`config.mk`:
```
export PLATFORM = ihp-sg13g2
export DESIGN_NAME = fios_mm_sched
export DESIGN_NICKNAME = d
export VERILOG_FILES = /design/src/rtl/fios_mm_sched.sv
export SDC_FILE = /design/constraint.sdc
export NUM_CORES = 1
export LEC_CHECK = 0
export ABC_AREA = 1
export BUFFER_PORTS_ARGS = -buffer_cell sg13g2_buf_2
export CAP_MARGIN = 15
export CORE_MARGIN = 24
export CORE_UTILIZATION = 46
export CTS_BUF_LIST = sg13g2_buf_8
export CTS_CLUSTER_SIZE = 5
export DETAILED_ROUTE_END_ITERATION = 6
export GPL_ROUTABILITY_DRIVEN = 0
export GPL_TIMING_DRIVEN = 0
export PLACE_DENSITY = 0.8
export SYNTH_ARGS = -nofsm -noshare
export SYNTH_HDL_FRONTEND = slang
export SYNTH_SLANG_ARGS = --single-unit
```
`constraint.sdc`:
```
create_clock -name clock_i -period 1.45 [get_ports clock_i]
set_input_delay 0.0725 -clock clock_i [delete_from_list [all_inputs] [get_ports clock_i]]
set_output_delay 0.0725 -clock clock_i [all_outputs]
set_load 0.05 [all_outputs]
```
`src/rtl/fios_mm_sched.sv`:
```
// fios_mm_sched: control sequencer for the EXPAND-configuration systolic FIOS Montgomery array.
// Define FIOS_SCHED_ABORT_EN to add the abort_i / aborted_o port pair.
module fios_mm_sched #(
   parameter int s        = 8,
   parameter int PE_NB    = 8,
   parameter int PE_DELAY = 8,
   parameter int RES_LAT  = 4,
   parameter int AW       = $clog2(s)
) (
   input  logic                 clock_i,
   input  logic                 reset_n_i,
   input  logic                 start_i,
`ifdef FIOS_SCHED_ABORT_EN
   input  logic                 abort_i,
   output logic                 aborted_o,
`endif
   output logic                 busy_o,
   output logic                 done_o,
   output logic                 op_rd_en_o,
   output logic [AW-1:0]        op_addr_o,
   output logic                 op_zero_o,
   output logic [PE_NB-1:0]     a_reg_en_o,
   output logic [PE_NB-1:0]     m_reg_en_o,
   output logic [2*PE_NB-1:0]   mux_A_sel_o,
   output logic [2*PE_NB-1:0]   mux_B_sel_o,
   output logic [2*PE_NB-1:0]   mux_C_sel_o,
   output logic [PE_NB-1:0]     CREG_en_o,
   output logic [7*PE_NB-1:0]   OPMODE_o,
   output logic [PE_NB-1:0]     RES_delay_en_o,
   output logic [PE_NB-1:0]     C_input_delay_en_o,
   output logic                 FIOS_input_sel_o,
   output logic                 res_we_o,
   output logic [AW-1:0]        res_addr_o
);

   localparam int T_WE0  = 1 + (PE_NB - 1) * PE_DELAY + RES_LAT;
   localparam int T_DONE = T_WE0 + s;
   localparam int T_END  = T_DONE + 1;
   localparam int TW     = $clog2(T_END + 1);

   if (PE_NB != s) begin : g_pe_nb_check
      $error("fios_mm_sched: PE_NB (%0d) must equal s (%0d)", PE_NB, s);
   end

   typedef enum logic [1:0] {IDLE, RUN, DRAIN, DONE} state_t;

   typedef struct packed {
      logic       a_en;
      logic       m_en;
      logic [1:0] sel_a;
      logic [1:0] sel_b;
      logic [1:0] sel_c;
      logic       creg_en;
      logic [6:0] opmode;
      logic       res_en;
      logic       cin_en;
   } pe_ctrl_t;

   state_t        state, state_nx;
   logic [TW-1:0] t_cnt, t_nx;
   logic          abort_req;

   logic                 busy_nx, done_nx, rd_en_nx, zero_nx, we_nx, aborted_nx;
   logic [AW-1:0]        op_addr_nx, res_addr_nx;
   logic [PE_NB-1:0]     a_en_nx, m_en_nx, creg_nx, res_en_nx, cin_nx;
   logic [2*PE_NB-1:0]   sel_a_nx, sel_b_nx, sel_c_nx;
   logic [7*PE_NB-1:0]   opmode_nx;

`ifdef FIOS_SCHED_ABORT_EN
   assign abort_req = abort_i && ((state == RUN) || (state == DRAIN));
`else
   assign abort_req = 1'b0;
`endif

   assign FIOS_input_sel_o = 1'b0;

   // PE0 control template; every other PE replays it PE_DELAY cycles later per index.
   function automatic pe_ctrl_t template_step(input int k);
      pe_ctrl_t c;
      c = '0;
      if (k == 0) begin
         c.a_en    = 1'b1;
         c.creg_en = 1'b1;
         c.opmode  = 7'h05;
      end else if (k <= s - 1) begin
         c.m_en    = (k == 1);
         c.sel_a   = 2'd1;
         c.sel_b   = 2'd1;
         c.sel_c   = 2'd1;
         c.creg_en = 1'b1;
         c.res_en  = 1'b1;
         c.cin_en  = (k != 1);
         c.opmode  = 7'h35;
      end else if (k == s) begin
         c.sel_a   = 2'd2;
         c.sel_b   = 2'd2;
         c.sel_c   = 2'd1;
         c.creg_en = 1'b1;
         c.res_en  = 1'b1;
         c.cin_en  = 1'b1;
         c.opmode  = 7'h65;
      end else begin
         c.sel_c   = 2'd2;
         c.res_en  = 1'b1;
         c.opmode  = 7'h65;
      end
      return c;
   endfunction

   // NOTE: sequential state uses non-blocking assignments so every register samples pre-edge values.
   always_ff @(posedge clock_i or negedge reset_n_i) begin
      if (!reset_n_i) begin
         state <= IDLE;
         t_cnt <= '0;
      end else begin
         state <= state_nx;
         t_cnt <= t_nx;
      end
   end

   always_comb begin
      state_nx = state;
      t_nx     = (t_cnt == TW'(T_END)) ? t_cnt : t_cnt + 1'b1;
      unique case (state)
         IDLE: begin
            t_nx = '0;
            if (start_i) state_nx = RUN;
         end
         RUN:   if (t_cnt == TW'(s + 1)) state_nx = DRAIN;
         DRAIN: if (t_cnt == TW'(T_DONE)) state_nx = DONE;
         DONE:  state_nx = IDLE;
         default: state_nx = IDLE;
      endcase
      if (abort_req) begin
         state_nx = IDLE;
         t_nx     = '0;
      end
   end

   // NOTE: outputs are decoded from next state/count and registered, so they line up with T
   // with no extra pipeline stage; every field gets a default to keep this block latch-free.
   always_comb begin
      int  tk;
      logic active;
      tk          = int'(t_nx);
      active      = (state_nx == RUN) || (state_nx == DRAIN);
      busy_nx     = (state_nx == RUN) || ((state_nx == DRAIN) && (tk != T_DONE));
      done_nx     = (state_nx == DRAIN) && (tk == T_DONE);
      aborted_nx  = abort_req;
      rd_en_nx    = 1'b0;
      zero_nx     = 1'b0;
      op_addr_nx  = '0;
      we_nx       = 1'b0;
      res_addr_nx = '0;
      a_en_nx     = '0;
      m_en_nx     = '0;
      creg_nx     = '0;
      res_en_nx   = '0;
      cin_nx      = '0;
      sel_a_nx    = '0;
      sel_b_nx    = '0;
      sel_c_nx    = '0;
      opmode_nx   = '0;

      if (state_nx == RUN) begin
         if (tk < s) begin
            rd_en_nx   = 1'b1;
            op_addr_nx = AW'(tk);
         end else begin
            zero_nx = 1'b1;
         end
      end

      for (int i = 0; i < PE_NB; i++) begin
         int       k;
         pe_ctrl_t c;
         k = tk - 1 - i * PE_DELAY;
         c = (active && (k >= 0) && (k <= s + 1)) ? template_step(k) : '0;
         a_en_nx[i]          = c.a_en;
         m_en_nx[i]          = c.m_en;
         creg_nx[i]          = c.creg_en;
         res_en_nx[i]        = c.res_en;
         cin_nx[i]           = c.cin_en;
         sel_a_nx[2*i +: 2]  = c.sel_a;
         sel_b_nx[2*i +: 2]  = c.sel_b;
         sel_c_nx[2*i +: 2]  = c.sel_c;
         opmode_nx[7*i +: 7] = c.opmode;
      end

      if (active && (tk >= T_WE0) && (tk < T_WE0 + s)) begin
         we_nx       = 1'b1;
         res_addr_nx = AW'(tk - T_WE0);
      end
   end

   always_ff @(posedge clock_i or negedge reset_n_i) begin
      if (!reset_n_i) begin
         busy_o             <= 1'b0;
         done_o             <= 1'b0;
         op_rd_en_o         <= 1'b0;
         op_addr_o          <= '0;
         op_zero_o          <= 1'b0;
         a_reg_en_o         <= '0;
         m_reg_en_o         <= '0;
         mux_A_sel_o        <= '0;
         mux_B_sel_o        <= '0;
         mux_C_sel_o        <= '0;
         CREG_en_o          <= '0;
         OPMODE_o           <= '0;
         RES_delay_en_o     <= '0;
         C_input_delay_en_o <= '0;
         res_we_o           <= 1'b0;
         res_addr_o         <= '0;
      end else begin
         busy_o             <= busy_nx;
         done_o             <= done_nx;
         op_rd_en_o         <= rd_en_nx;
         op_addr_o          <= op_addr_nx;
         op_zero_o          <= zero_nx;
         a_reg_en_o         <= a_en_nx;
         m_reg_en_o         <= m_en_nx;
         mux_A_sel_o        <= sel_a_nx;
         mux_B_sel_o        <= sel_b_nx;
         mux_C_sel_o        <= sel_c_nx;
         CREG_en_o          <= creg_nx;
         OPMODE_o           <= opmode_nx;
         RES_delay_en_o     <= res_en_nx;
         C_input_delay_en_o <= cin_nx;
         res_we_o           <= we_nx;
         res_addr_o         <= res_addr_nx;
      end
   end

`ifdef FIOS_SCHED_ABORT_EN
   always_ff @(posedge clock_i or negedge reset_n_i) begin
      if (!reset_n_i) aborted_o <= 1'b0;
      else            aborted_o <= aborted_nx;
   end
`else
   logic unused_aborted;
   assign unused_aborted = aborted_nx;
`endif

endmodule

```
==> results of run 1 <==
==> worst max path at each step <==
stage	start	end	slack (ps)	cells past startpoint
after floorplan	t_cnt[2]	mux_A_sel_o[2]	120	10
after global placement	state[1]	mux_A_sel_o[2]	-200	12
after detailed placement	state[1]	mux_A_sel_o[2]	-530	14
after CTS	t_cnt[4]	C_input_delay_en_o[5]	-20	14
after global routing	t_cnt[1]	mux_A_sel_o[6]	-260	12
final	t_cnt[1]	res_addr_o[1]	-200	13
==> layout make-up <==
class,count,area [µm²],area share (%)
timing repair buffer,291,2590,23.6
buffer,71,515,4.70
tie,17,123,1.13
sequential,94,4620,42.2
multi-input combinational,222,2260,20.6
inverter,67,441,4.02
clock buffer,17,401,3.66
clock inverter,2,10.9,0.0993
==> state kept, by name, summed over array words and instances (netlist names), 4 cells and up <==
register,flops
CREG_en_o,8
C_input_delay_en_o,8
OPMODE_o,17
RES_delay_en_o,7
m_reg_en_o,4
mux_A_sel_o,14
mux_C_sel_o,13
t_cnt,7
==> cell usage after synthesis (all sizes together) <==
cell / instances
o21ai: 8
nor2: 87
nand3b: 2
nand3: 13
dfrbpq: 94
nor4: 2
buf: 72
nor3: 17
nor2b: 11
and2: 4
a221oi: 1
nand2: 55
a21oi: 11
nand2b: 3
tielo: 1
nand4: 7
inv: 67
a22oi: 1
==> kinds of logic (layout without fill, tap and decap cells) <==
group,count (synthesis),in the layout
buffers and inverters,139,448
and+or+nand+nor,201,201
DFF,94,94
AOI/OAI and AO/OA,21,21
other,1,17
==> layer usage <==
layer,wire length (µm),up-vias
Metal1,-,2046
Metal4,1310,2
Metal2,11200,1854
Metal3,8070,213
Metal5,44,-
==> stage by stage <==
stage          TNS [ps]  power, mW  worst slack (ps)
2_1_floorplan         0       3.54               121
3_3_place_gp      -5090       3.58              -202
3_5_place_dp     -19960       3.59              -527
4_1_cts           -44.1       5.04             -19.0
5_1_grt          -10060       5.16              -263
6_report          -5510       5.04              -201
==> cell usage in the layout, fill, tap and decap left out, drive strengths merged <==
master and n:
a22oi 1, o21ai 8, nor2 87, a21oi 11, nand2b 3, and2 4, nand3b 2, nand2 55
nor3 17, tielo 17, buf 379, dfrbpq 94, nand4 7, a221oi 1, nor4 2, nand3 13
inv 69, nor2b 11
==> worst min-delay path, delay by kind of cell <==
family	cells	cell delay [ps]
and+or+nand+nor	3	200
buffers and inverters	2	90
==> repair_timing <==
action,4_1_cts,5_1_grt
resized for setup,37,85
pin swaps,24,49
setup buffers,73,66
hold buffers,0,0
setup endpoints to repair,82,76
==> power groups by stage <==
stage | Combinational, mW | Sequential (mW) | Clock (mW)
after global routing | 0.108 | 3.46 | 1.60
after global placement | 0.0832 | 3.49 | 0
after detailed placement | 0.0970 | 3.49 | 0
after CTS | 0.0973 | 3.46 | 1.48
after floorplan | 0.0514 | 3.49 | 0
final | 0.100 | 3.46 | 1.48
==> impl_results.md, run 1 <==
- DR WL/cell: roughly 26 µm
- Longest Clk Path Bufs: 2
- Post-synthesis compound-gate area fraction: 2.90%
- Slowest-stage cell, CP: nand3_1
- Syn avg cell area: 16.6 µm²
- Least-Margin Pin Slew: ~260 ps
- Final Cycle Share: 114%
- Metal2 Usage GRT: between 20% and 30%
- Cell Count, Final, Fillers Out: roughly 780
- Yosys top cell by area: dfrbpq_1
- R2r endpoint: res_addr_o[1]
- Crit path DAT: roughly 1800 ps
- Crit Path Class: register to register
- Share of power burned in registers: between 60% and 70%
- Failing checks: max-fanout violations, negative setup slack
- Worst-path cell chain: nand2_2 > nor3_2 > nand3_1 > buf_1 > nand2_2 > nor2b_2 > nor2_2 > buf_1 > nand2_1 > o21ai_1 > nand3_1 > buf_4 > nor2b_1
- Grt Metal3 use: a little under an eighth
- Unrepaired setup endpoints after global routing: true
- CP required: roughly 1600 ps
- Clk sink count: between 90 and 100
- Final HPWL DP: 14100 µm
- Fill cells: about 700
- CTS buffer count: 17
- Total GRT Usage: roughly 8.0%
- GRT busiest layer: Metal2
- Worst Setup Start Kind: register
- First-pass GRT wire length: roughly 28000 µm
- Die W: about 180 µm
- Number of global-route vias before repair: between 3000 and 4000
- Final setup viols: 58
- Yosys top cell area share: between 60% and 70%
- GRT Residual Overflow: 0
- Hold path endpoint: op_rd_en_o
- Peak supply drop: ~0.0094 V
- Initial antenna violation count: 0
- Outcome: finished, violations left
- Seq/Total Area, Yosys: about three fifths
- Grt Metal4 use: less than 1%
- Power share of the clock group: between 20% and 30%
- CTS root buf: buf_8
- Min-Delay Path Class: primary input to register
- # port buffers: around 140
- Remaining routing DRC violations: 0
- Clk Latency, worst-skew pair: roughly 220 ps
- Min-Delay Path Depth: 5
- Fmax: between 0.6 and 0.7 GHz
- Placed cell count: around 630
- Slew Limit Fails: 0
- Seq cells post-synth: 94
- Hold WS: around 170 ps
- Io pins: approximately 160
- Tap Cells: 0
- Tmin final: between 1500 and 2000 ps
- HP Start: start_i
- Final Core Density: between 60% and 70%
- Number of diodes: 0
- Clock Pin Slew Worst Setup and Hold Paths: 30 ps
- Detailed Routing Iterations Pass 1: 4
- Main combinational cell family by area after synthesis: simple AND/OR/NAND/NOR gates
- Slew headroom: between 80 and 90%
- Max-fanout violation count: 1
- Sw Share: 14.0%
- Layout net count: roughly 780
- Clock skew: ~2.6 ps
- Buf/Inv on CP: 3
- CP max FO: 4
- Post-route ant nets: 0
- Final hold violation count: 0
- Via count: 4115
- Avg Vias per Cell: roughly 5.3
- Synthesized cell area: 7570 µm²
- TritonCTS clock tree: built
- Yosys Warn Count: 1
- Leak: ~410 nW
- DIE HEIGHT: 176 µm
- Row count: 33
- Die Area: just over 30000 µm²
- Max_cap viols: 0
- Worst reg2reg path depth: 13
- Largest net degree at the start of global routing: 17
- Largest stage delay, worst path: approximately 210 ps
- Final WL: ~21000 µm
- Xor/xnor share of the synthesized area: 0%
- Simple-gate area share of the yosys netlist: a little under a quarter
- Net Switching: around 0.71 mW
- Post-Synthesis Cells: between 400 and 500
- Proportion of synthesized area in mux cells: 0%
- Setup WS post-layout: -201 ps
- Area grow syn2layout: 44.8%
- CP top delay family: simple AND/OR/NAND/NOR gates
- Worst R2R Start: t_cnt[1]
- Total core area: between 15000 and 20000 µm²
- Cell Pwr Density: 460 nW/µm²
- Flop-to-flop setup slack: -200 ps
- Fraction of layout cells with a size suffix above 1: a little over two fifths
- Initial Util: between 40% and 50%
- Comb pwr share: 2.0%
- Top post-synthesis cells by area: dfrbpq_1, buf_1, nor2_1, nand2_1, inv_1
- Post-route cell area: approximately 11000 µm²
- Iter 0 DRT Violations: 377
- Power Internal: 4.33 mW
- CP Capture Type: register
- Cell variety after synth: 27
- Placed Area: 9100 µm²
- H-tree depth: 4
Power figures use the tool's default switching activity.
==> run 2, diff against run 1 <==
--- a/config.mk
+++ b/config.mk
@@ -9,13 +9,13 @@
 export BUFFER_PORTS_ARGS = -buffer_cell sg13g2_buf_2
 export CAP_MARGIN = 15
 export CORE_MARGIN = 24
-export CORE_UTILIZATION = 46
-export CTS_BUF_LIST = sg13g2_buf_8
+export CORE_UTILIZATION = 45
+export CTS_BUF_LIST = sg13g2_buf_4 sg13g2_buf_8 sg13g2_buf_16
 export CTS_CLUSTER_SIZE = 5
 export DETAILED_ROUTE_END_ITERATION = 6
 export GPL_ROUTABILITY_DRIVEN = 0
 export GPL_TIMING_DRIVEN = 0
-export PLACE_DENSITY = 0.8
+export PLACE_DENSITY = 0.78
 export SYNTH_ARGS = -nofsm -noshare
 export SYNTH_HDL_FRONTEND = slang
 export SYNTH_SLANG_ARGS = --single-unit
==> impl_results.md, run 2 (synthesized netlist as in run 1, its figures left out) <==
- WL Metal2: 11500 µm
- # port buffers: roughly 140
- Slew headroom: between 80 and 90%
- CP max FO: 6
- Initial antenna violation count: 0
- Outcome: finished, violations left
- Failing checks: max-fanout violations, negative setup slack
- Min-Delay Path Class: primary input to async pin
- Routed wl Metal4: about 830 µm
- Initial Util: roughly 47%
- Pre-CTS setup slack: -486 ps
- CTS buffer count: 17
- Slew Limit Fails: 0
- Detailed Routing Iterations Pass 1: 4
- Multi-input gate area: 2250 µm²
- Avg Vias per Cell: 5.12
- Setup WS post-layout: -99.6 ps
- Die Area: 31600 µm²
- Fraction of layout cells with a size suffix above 1: a little over two fifths
- Longest Clk Path Bufs: 2
- DR WL/cell: about 26 µm
- Iter 0 DRT Violations: 272
- Remaining routing DRC violations: 0
- Final Cycle Share: 107%
- Layout net count: approximately 780
- H-tree depth: 4
- Max_cap viols: 0
- Die W: 178 µm
- Tmin final: between 1500 and 2000 ps
- Crit Path Class: register to register
- Peak supply drop: slightly below 0.007 V
- Hold WS: between 300 and 400 ps
- TritonCTS clock tree: built
- Post-route ant nets: 0
- Max reg flops: 17
- Tap Cells: 0
- Leak: between 400 and 500 nW
- Io pins: approximately 160
- Final HPWL DP: roughly 14000 µm
- CP required: 1790 ps
- Final TNS setup: -1210 ps
- Least-Margin Pin Slew: ~320 ps
- Total core area: 16200 µm²
- Clk Latency, worst-skew pair: 460 ps
- Biggest regs: OPMODE_o (17), mux_A_sel_o (14), mux_C_sel_o (13)
- Biggest register: OPMODE_o
- Fill cells: between 700 and 800
- Most common cell after layout, fill and taps aside: buf_1
- First-pass GRT wire length: about 27000 µm
- Total GRT Usage: 7.66%
- Clock skew: 6.90 ps
- Fmax: roughly 0.65 GHz
- Row count: 33
- DR WL Metal3: between 7000 and 8000 µm
- Number of global-route vias before repair: 3651
- GRT Residual Overflow: 0
- Final hold violation count: 0
- Clk sink count: 94
- Largest net degree at the start of global routing: 17
- Clock Pin Slew Worst Setup and Hold Paths: around 40 ps
- Commonest cells after routing, fill and taps aside: buf_1, buf_2, dfrbpq_1, nor2_2, nor2_1
- Via count: approximately 4000
- Storage cell area: between 4000 and 5000 µm²
- Number of diodes: 0
- Area grow syn2layout: 49.1%
- CTS root buf: buf_4
- Max-fanout violation count: 1
- Cell Pwr Density: ~530 nW/µm²
- Final WL: slightly above 20000 µm
- DIE HEIGHT: about 180 µm
- Worst Setup Start Kind: register
- Unrepaired setup endpoints after global routing: true
- Final setup viols: 37
- CP Capture Type: register
- Crit path DAT: 1890 ps
[run 2: per-layer routing]
metal	track usage (%)	part of all wire, %
Metal5	0	0.18
Metal4	0.144	4.1
Metal3	11.3	39
Metal2	20.1	56
[run 2: what timing repair did]
item | 4_1_cts | 5_1_grt
setup buffers | 65 | 67
setup endpoints to repair | 82 | 70
resized for setup | 35 | 77
endpoints found under the hold margin | 10 | 0
hold buffers | 2 | 0
pin swaps | 22 | 46
[run 2: final cells by class]
type	count	area share, %
multi-input cells	222	19.9
tie cells	17	1.09
clock inverters	2	0.0965
inverters	67	4.02
clock buffers	17	6.56
plain buffers	71	4.57
repair buffers	286	22.7
flip-flops and latches	94	41.0
[run 2: final timing paths]
path,cells after the start,end,slack [ps],start
max in group asynchronous,5,CREG_en_o[1],550,reset_n_i
hold reg to reg,2,t_cnt[2],370,t_cnt[2]
min in group clock_i,6,op_rd_en_o,350,start_i
setup / recovery,13,OPMODE_o[13],-100,t_cnt[1]
setup reg to reg,13,OPMODE_o[13],-100,t_cnt[1]
hold / removal,3,mux_A_sel_o[5],340,reset_n_i
[run 2: stage by stage]
step / instances / cell area (µm²) / power (mW) / utilization (%)
floorplan: 472 / 7680 / 3.54 / -
global placement: 613 / 8960 / 3.58 / 55.4
detailed placement: 632 / 9100 / 3.59 / 56.3
CTS: 715 / 10500 / 6.02 / 65.0
global route: 776 / 11300 / 6.14 / 69.8
finish: 776 / 11300 / 6.00 / 69.8
[run 2: critical path, cell delays in order (launching register included)]
cell and delay (ps):
dfrbpq_2 200, nand2_2 70, nor3_2 150, nand3_1 180, buf_1 130, nand2_2 50, nor2b_2 50, nor2_2 80
nand3_1 130, buf_4 110, nand4_1 40, buf_4 120, buf_1 80, a21oi_2 50
[run 2: power by group]
group          internal, mW  switching [mW]
clock                  1.69           0.757
sequential             3.45               0
combinational        0.0179          0.0856
==> run 3, diff against run 2 <==
==> config.mk (replaced) <==
export PLATFORM = ihp-sg13g2
export DESIGN_NAME = fios_mm_sched
export DESIGN_NICKNAME = d
export VERILOG_FILES = /design/src/rtl/fios_mm_sched.sv
export SDC_FILE = /design/constraint.sdc
export NUM_CORES = 1
export LEC_CHECK = 0
export BUFFER_PORTS_ARGS = -buffer_cell sg13g2_buf_2
export CAP_MARGIN = 15
export CORE_MARGIN = 24
export CORE_UTILIZATION = 46
export CTS_BUF_LIST = sg13g2_buf_4 sg13g2_buf_8 sg13g2_buf_16
export CTS_CLUSTER_SIZE = 5
export DETAILED_ROUTE_END_ITERATION = 6
export GPL_ROUTABILITY_DRIVEN = 0
export PLACE_DENSITY = 0.79
export SYNTH_ARGS = -nofsm -noshare
export SYNTH_HDL_FRONTEND = slang
export SYNTH_SLANG_ARGS = --single-unit
==> constraint.sdc (replaced) <==
create_clock -name clock_i -period 1.45 [get_ports clock_i]
set_input_delay 0.0725 -clock clock_i [delete_from_list [all_inputs] [get_ports clock_i]]
set_output_delay 0.0725 -clock clock_i [all_outputs]
set_load 0.1 [all_outputs]
==> impl_results.md, run 3 <==
- Cell variety after synth: 34
- Total core area: between 15000 and 20000 µm²
- Layout net count: 589
- Hold WS: between 80 and 90 ps
- Yosys top cell by area: dfrbpq_1
- CTS buffer count: 17
- CP Capture Type: register
- Top FF cell, synth: dfrbpq_1
- Failing checks: max-fanout violations
- Final TNS setup: 0 ps
- Initial antenna violation count: 0
- Clock skew: just under 5 ps
- Biggest regs: OPMODE_o (17), mux_A_sel_o (14), mux_C_sel_o (13)
- Slew Limit Fails: 0
- Peak supply drop: 0.0109 V
- Leak: between 500 and 600 nW
- Number of diodes: 0
- Top-count cell post-synth: dfrbpq_1
- Metal2 Usage GRT: between 20 and 25%
- GRT Residual Overflow: 0
- Worst reg2reg path depth: 7
- Clk Latency, worst-skew pair: 450 ps
- Seq/Total Area, Yosys: 58.3%
- Avg Vias per Cell: roughly 6.5
- Iter 0 DRT Violations: roughly 380
- Most common cell after layout, fill and taps aside: buf_2
- Initial Util: between 40% and 50%
- DIE HEIGHT: about 180 µm
- DR WL/cell: around 33 µm
- Grt Metal3 use: roughly an eighth
- Final setup viols: 0
- Clk sink count: 94
- Slew headroom: between 80% and 90%
- First-pass GRT wire length: about 28000 µm
- Commonest cells after routing, fill and taps aside: buf_2, dfrbpq_1, buf_1, nor3_1, nor2_1
- Yosys Warn Count: 1
- Die W: between 150 and 200 µm
- Outcome: finished, violations left
- CP max FO: 8
- Grt Metal4 use: less than 1%
- # port buffers: about 140
- Post-route ant nets: 0
- Clock Pin Slew Worst Setup and Hold Paths: approximately 40 ps
- Cell Pwr Density: between 600 and 700 nW/µm²
- Via count: between 3000 and 4000
- Worst Setup Start Kind: register
- Min-Delay Path Class: primary input to register
- Unrepaired setup endpoints after global routing: false
- Seq cells post-synth: between 90 and 100
- Fill cells: 846
- Max-fanout violation count: 1
- Min-Delay Path Depth: 5
- Max reg flops: 17
- Row count: 34
- Final HPWL DP: roughly 16000 µm
- Final hold violation count: 0
- Io pins: roughly 160
- Synthesized cell area: around 8000 µm²
- Die Area: 32100 µm²
- Longest Clk Path Bufs: 2
- Syn avg cell area: approximately 18 µm²
- Final WL: between 15000 and 20000 µm
- CP required: approximately 1800 ps
- Detailed Routing Iterations Pass 1: 4
- Synth top cells by count: dfrbpq_1, buf_1, nor3_1, nor2_1, nor4_1
- Crit path DAT: about 1700 ps
- Area grow syn2layout: 23.4%
- Remaining routing DRC violations: 0
- Total power: 6.01 mW
- Max_cap viols: 0
- TritonCTS clock tree: built
- Tmin final: ~1300 ps
- Flop-to-flop setup slack: 100 ps
- Fmax: roughly 0.74 GHz
- Crit Path Class: register to register
- Biggest register: OPMODE_o
- Tap Cells: 0
- Fraction of layout cells with a size suffix above 1: between 20 and 30%
- Number of global-route vias before repair: about 3800
- Final Cycle Share: around 93%
- H-tree depth: 4
- Post-Synthesis Cells: 442
- Total GRT Usage: 7.97%
- Yosys top cell area share: approximately three fifths
- Top post-synthesis cells by area: dfrbpq_1, buf_1, nor3_1, nor4_1, nor2_1
- Least-Margin Pin Slew: around 370 ps
- CTS root buf: buf_4
- GRT busiest layer: Metal2
- Largest net degree at the start of global routing: 17
-- run 3: path summary, 6_finish.rpt --
path                                start                    end
worst max-delay path             t_cnt[1]         mux_C_sel_o[6]
worst min-delay path              start_i              op_zero_o
worst max register to register   t_cnt[1]         mux_C_sel_o[6]
worst min register to register   t_cnt[4]               t_cnt[4]
max in group asynchronous       reset_n_i  C_input_delay_en_o[7]
min in group asynchronous       reset_n_i           OPMODE_o[13]
-- run 3: what timing repair did --
| action | in CTS | in global routing |
|---|---|---|
| endpoints found under the hold margin | 7 | 0 |
| hold buffers | 1 | 0 |
| resized for setup | 0 | 3 |
| setup endpoints to repair | 0 | 8 |
| setup buffers | 0 | 2 |
-- run 3: where the power goes --
group	internal [mW]	switching [mW]	total (mW)
clock	1.69	0.737	2.42
sequential	3.45	0	3.45
combinational	0.0111	0.124	0.135
total	5.15	0.861	6.01
-- run 3: worst max-delay path: stages (launching register included) --
cell and delay [ps]:
dfrbpq_1 220, buf_1 150, nor2b_1 120, nand4_1 180
a22oi_1 110, buf_2 160, buf_1 180, nor3_1 100
-- run 3: routing by layer --
layer	wire [µm]	vias to the layer above
Metal5	8	-
Metal1	-	1817
Metal3	8110	176
Metal2	9910	1786
Metal4	1040	2
-- run 3: cell type report --
type | instances | area (µm²) | share of cell area, %
flip-flops and latches | 94 | 4600 | 47.2
multi-input cells | 244 | 2450 | 25.1
repair buffers | 209 | 1810 | 18.5
clock buffers | 17 | 740 | 7.59
tie cells | 17 | 123 | 1.27
inverters | 3 | 16.3 | 0.168
clock inverters | 2 | 10.9 | 0.112
-- run 3: per-stage QoR --
stage,util [%],instances,area [µm²],setup WS (ps)
detailed placement,53.4,564,8950,111
global route,58.1,586,9750,6.20
finish,58.1,586,9750,105
floorplan,-,458,8010,304
global placement,53.4,564,8950,194
CTS,57.9,584,9720,93.9
-- run 3: cell families (layout without fill, tap and decap cells) --
family	after synthesis	after routing	synth area share, %
flops	94	94	58.3
simple gates	193	193	23.2
xor+xnor	7	7	1.29
buf+inv	103	231	10.8
compound gates	44	44	6.29
other cells	1	17	0.0919
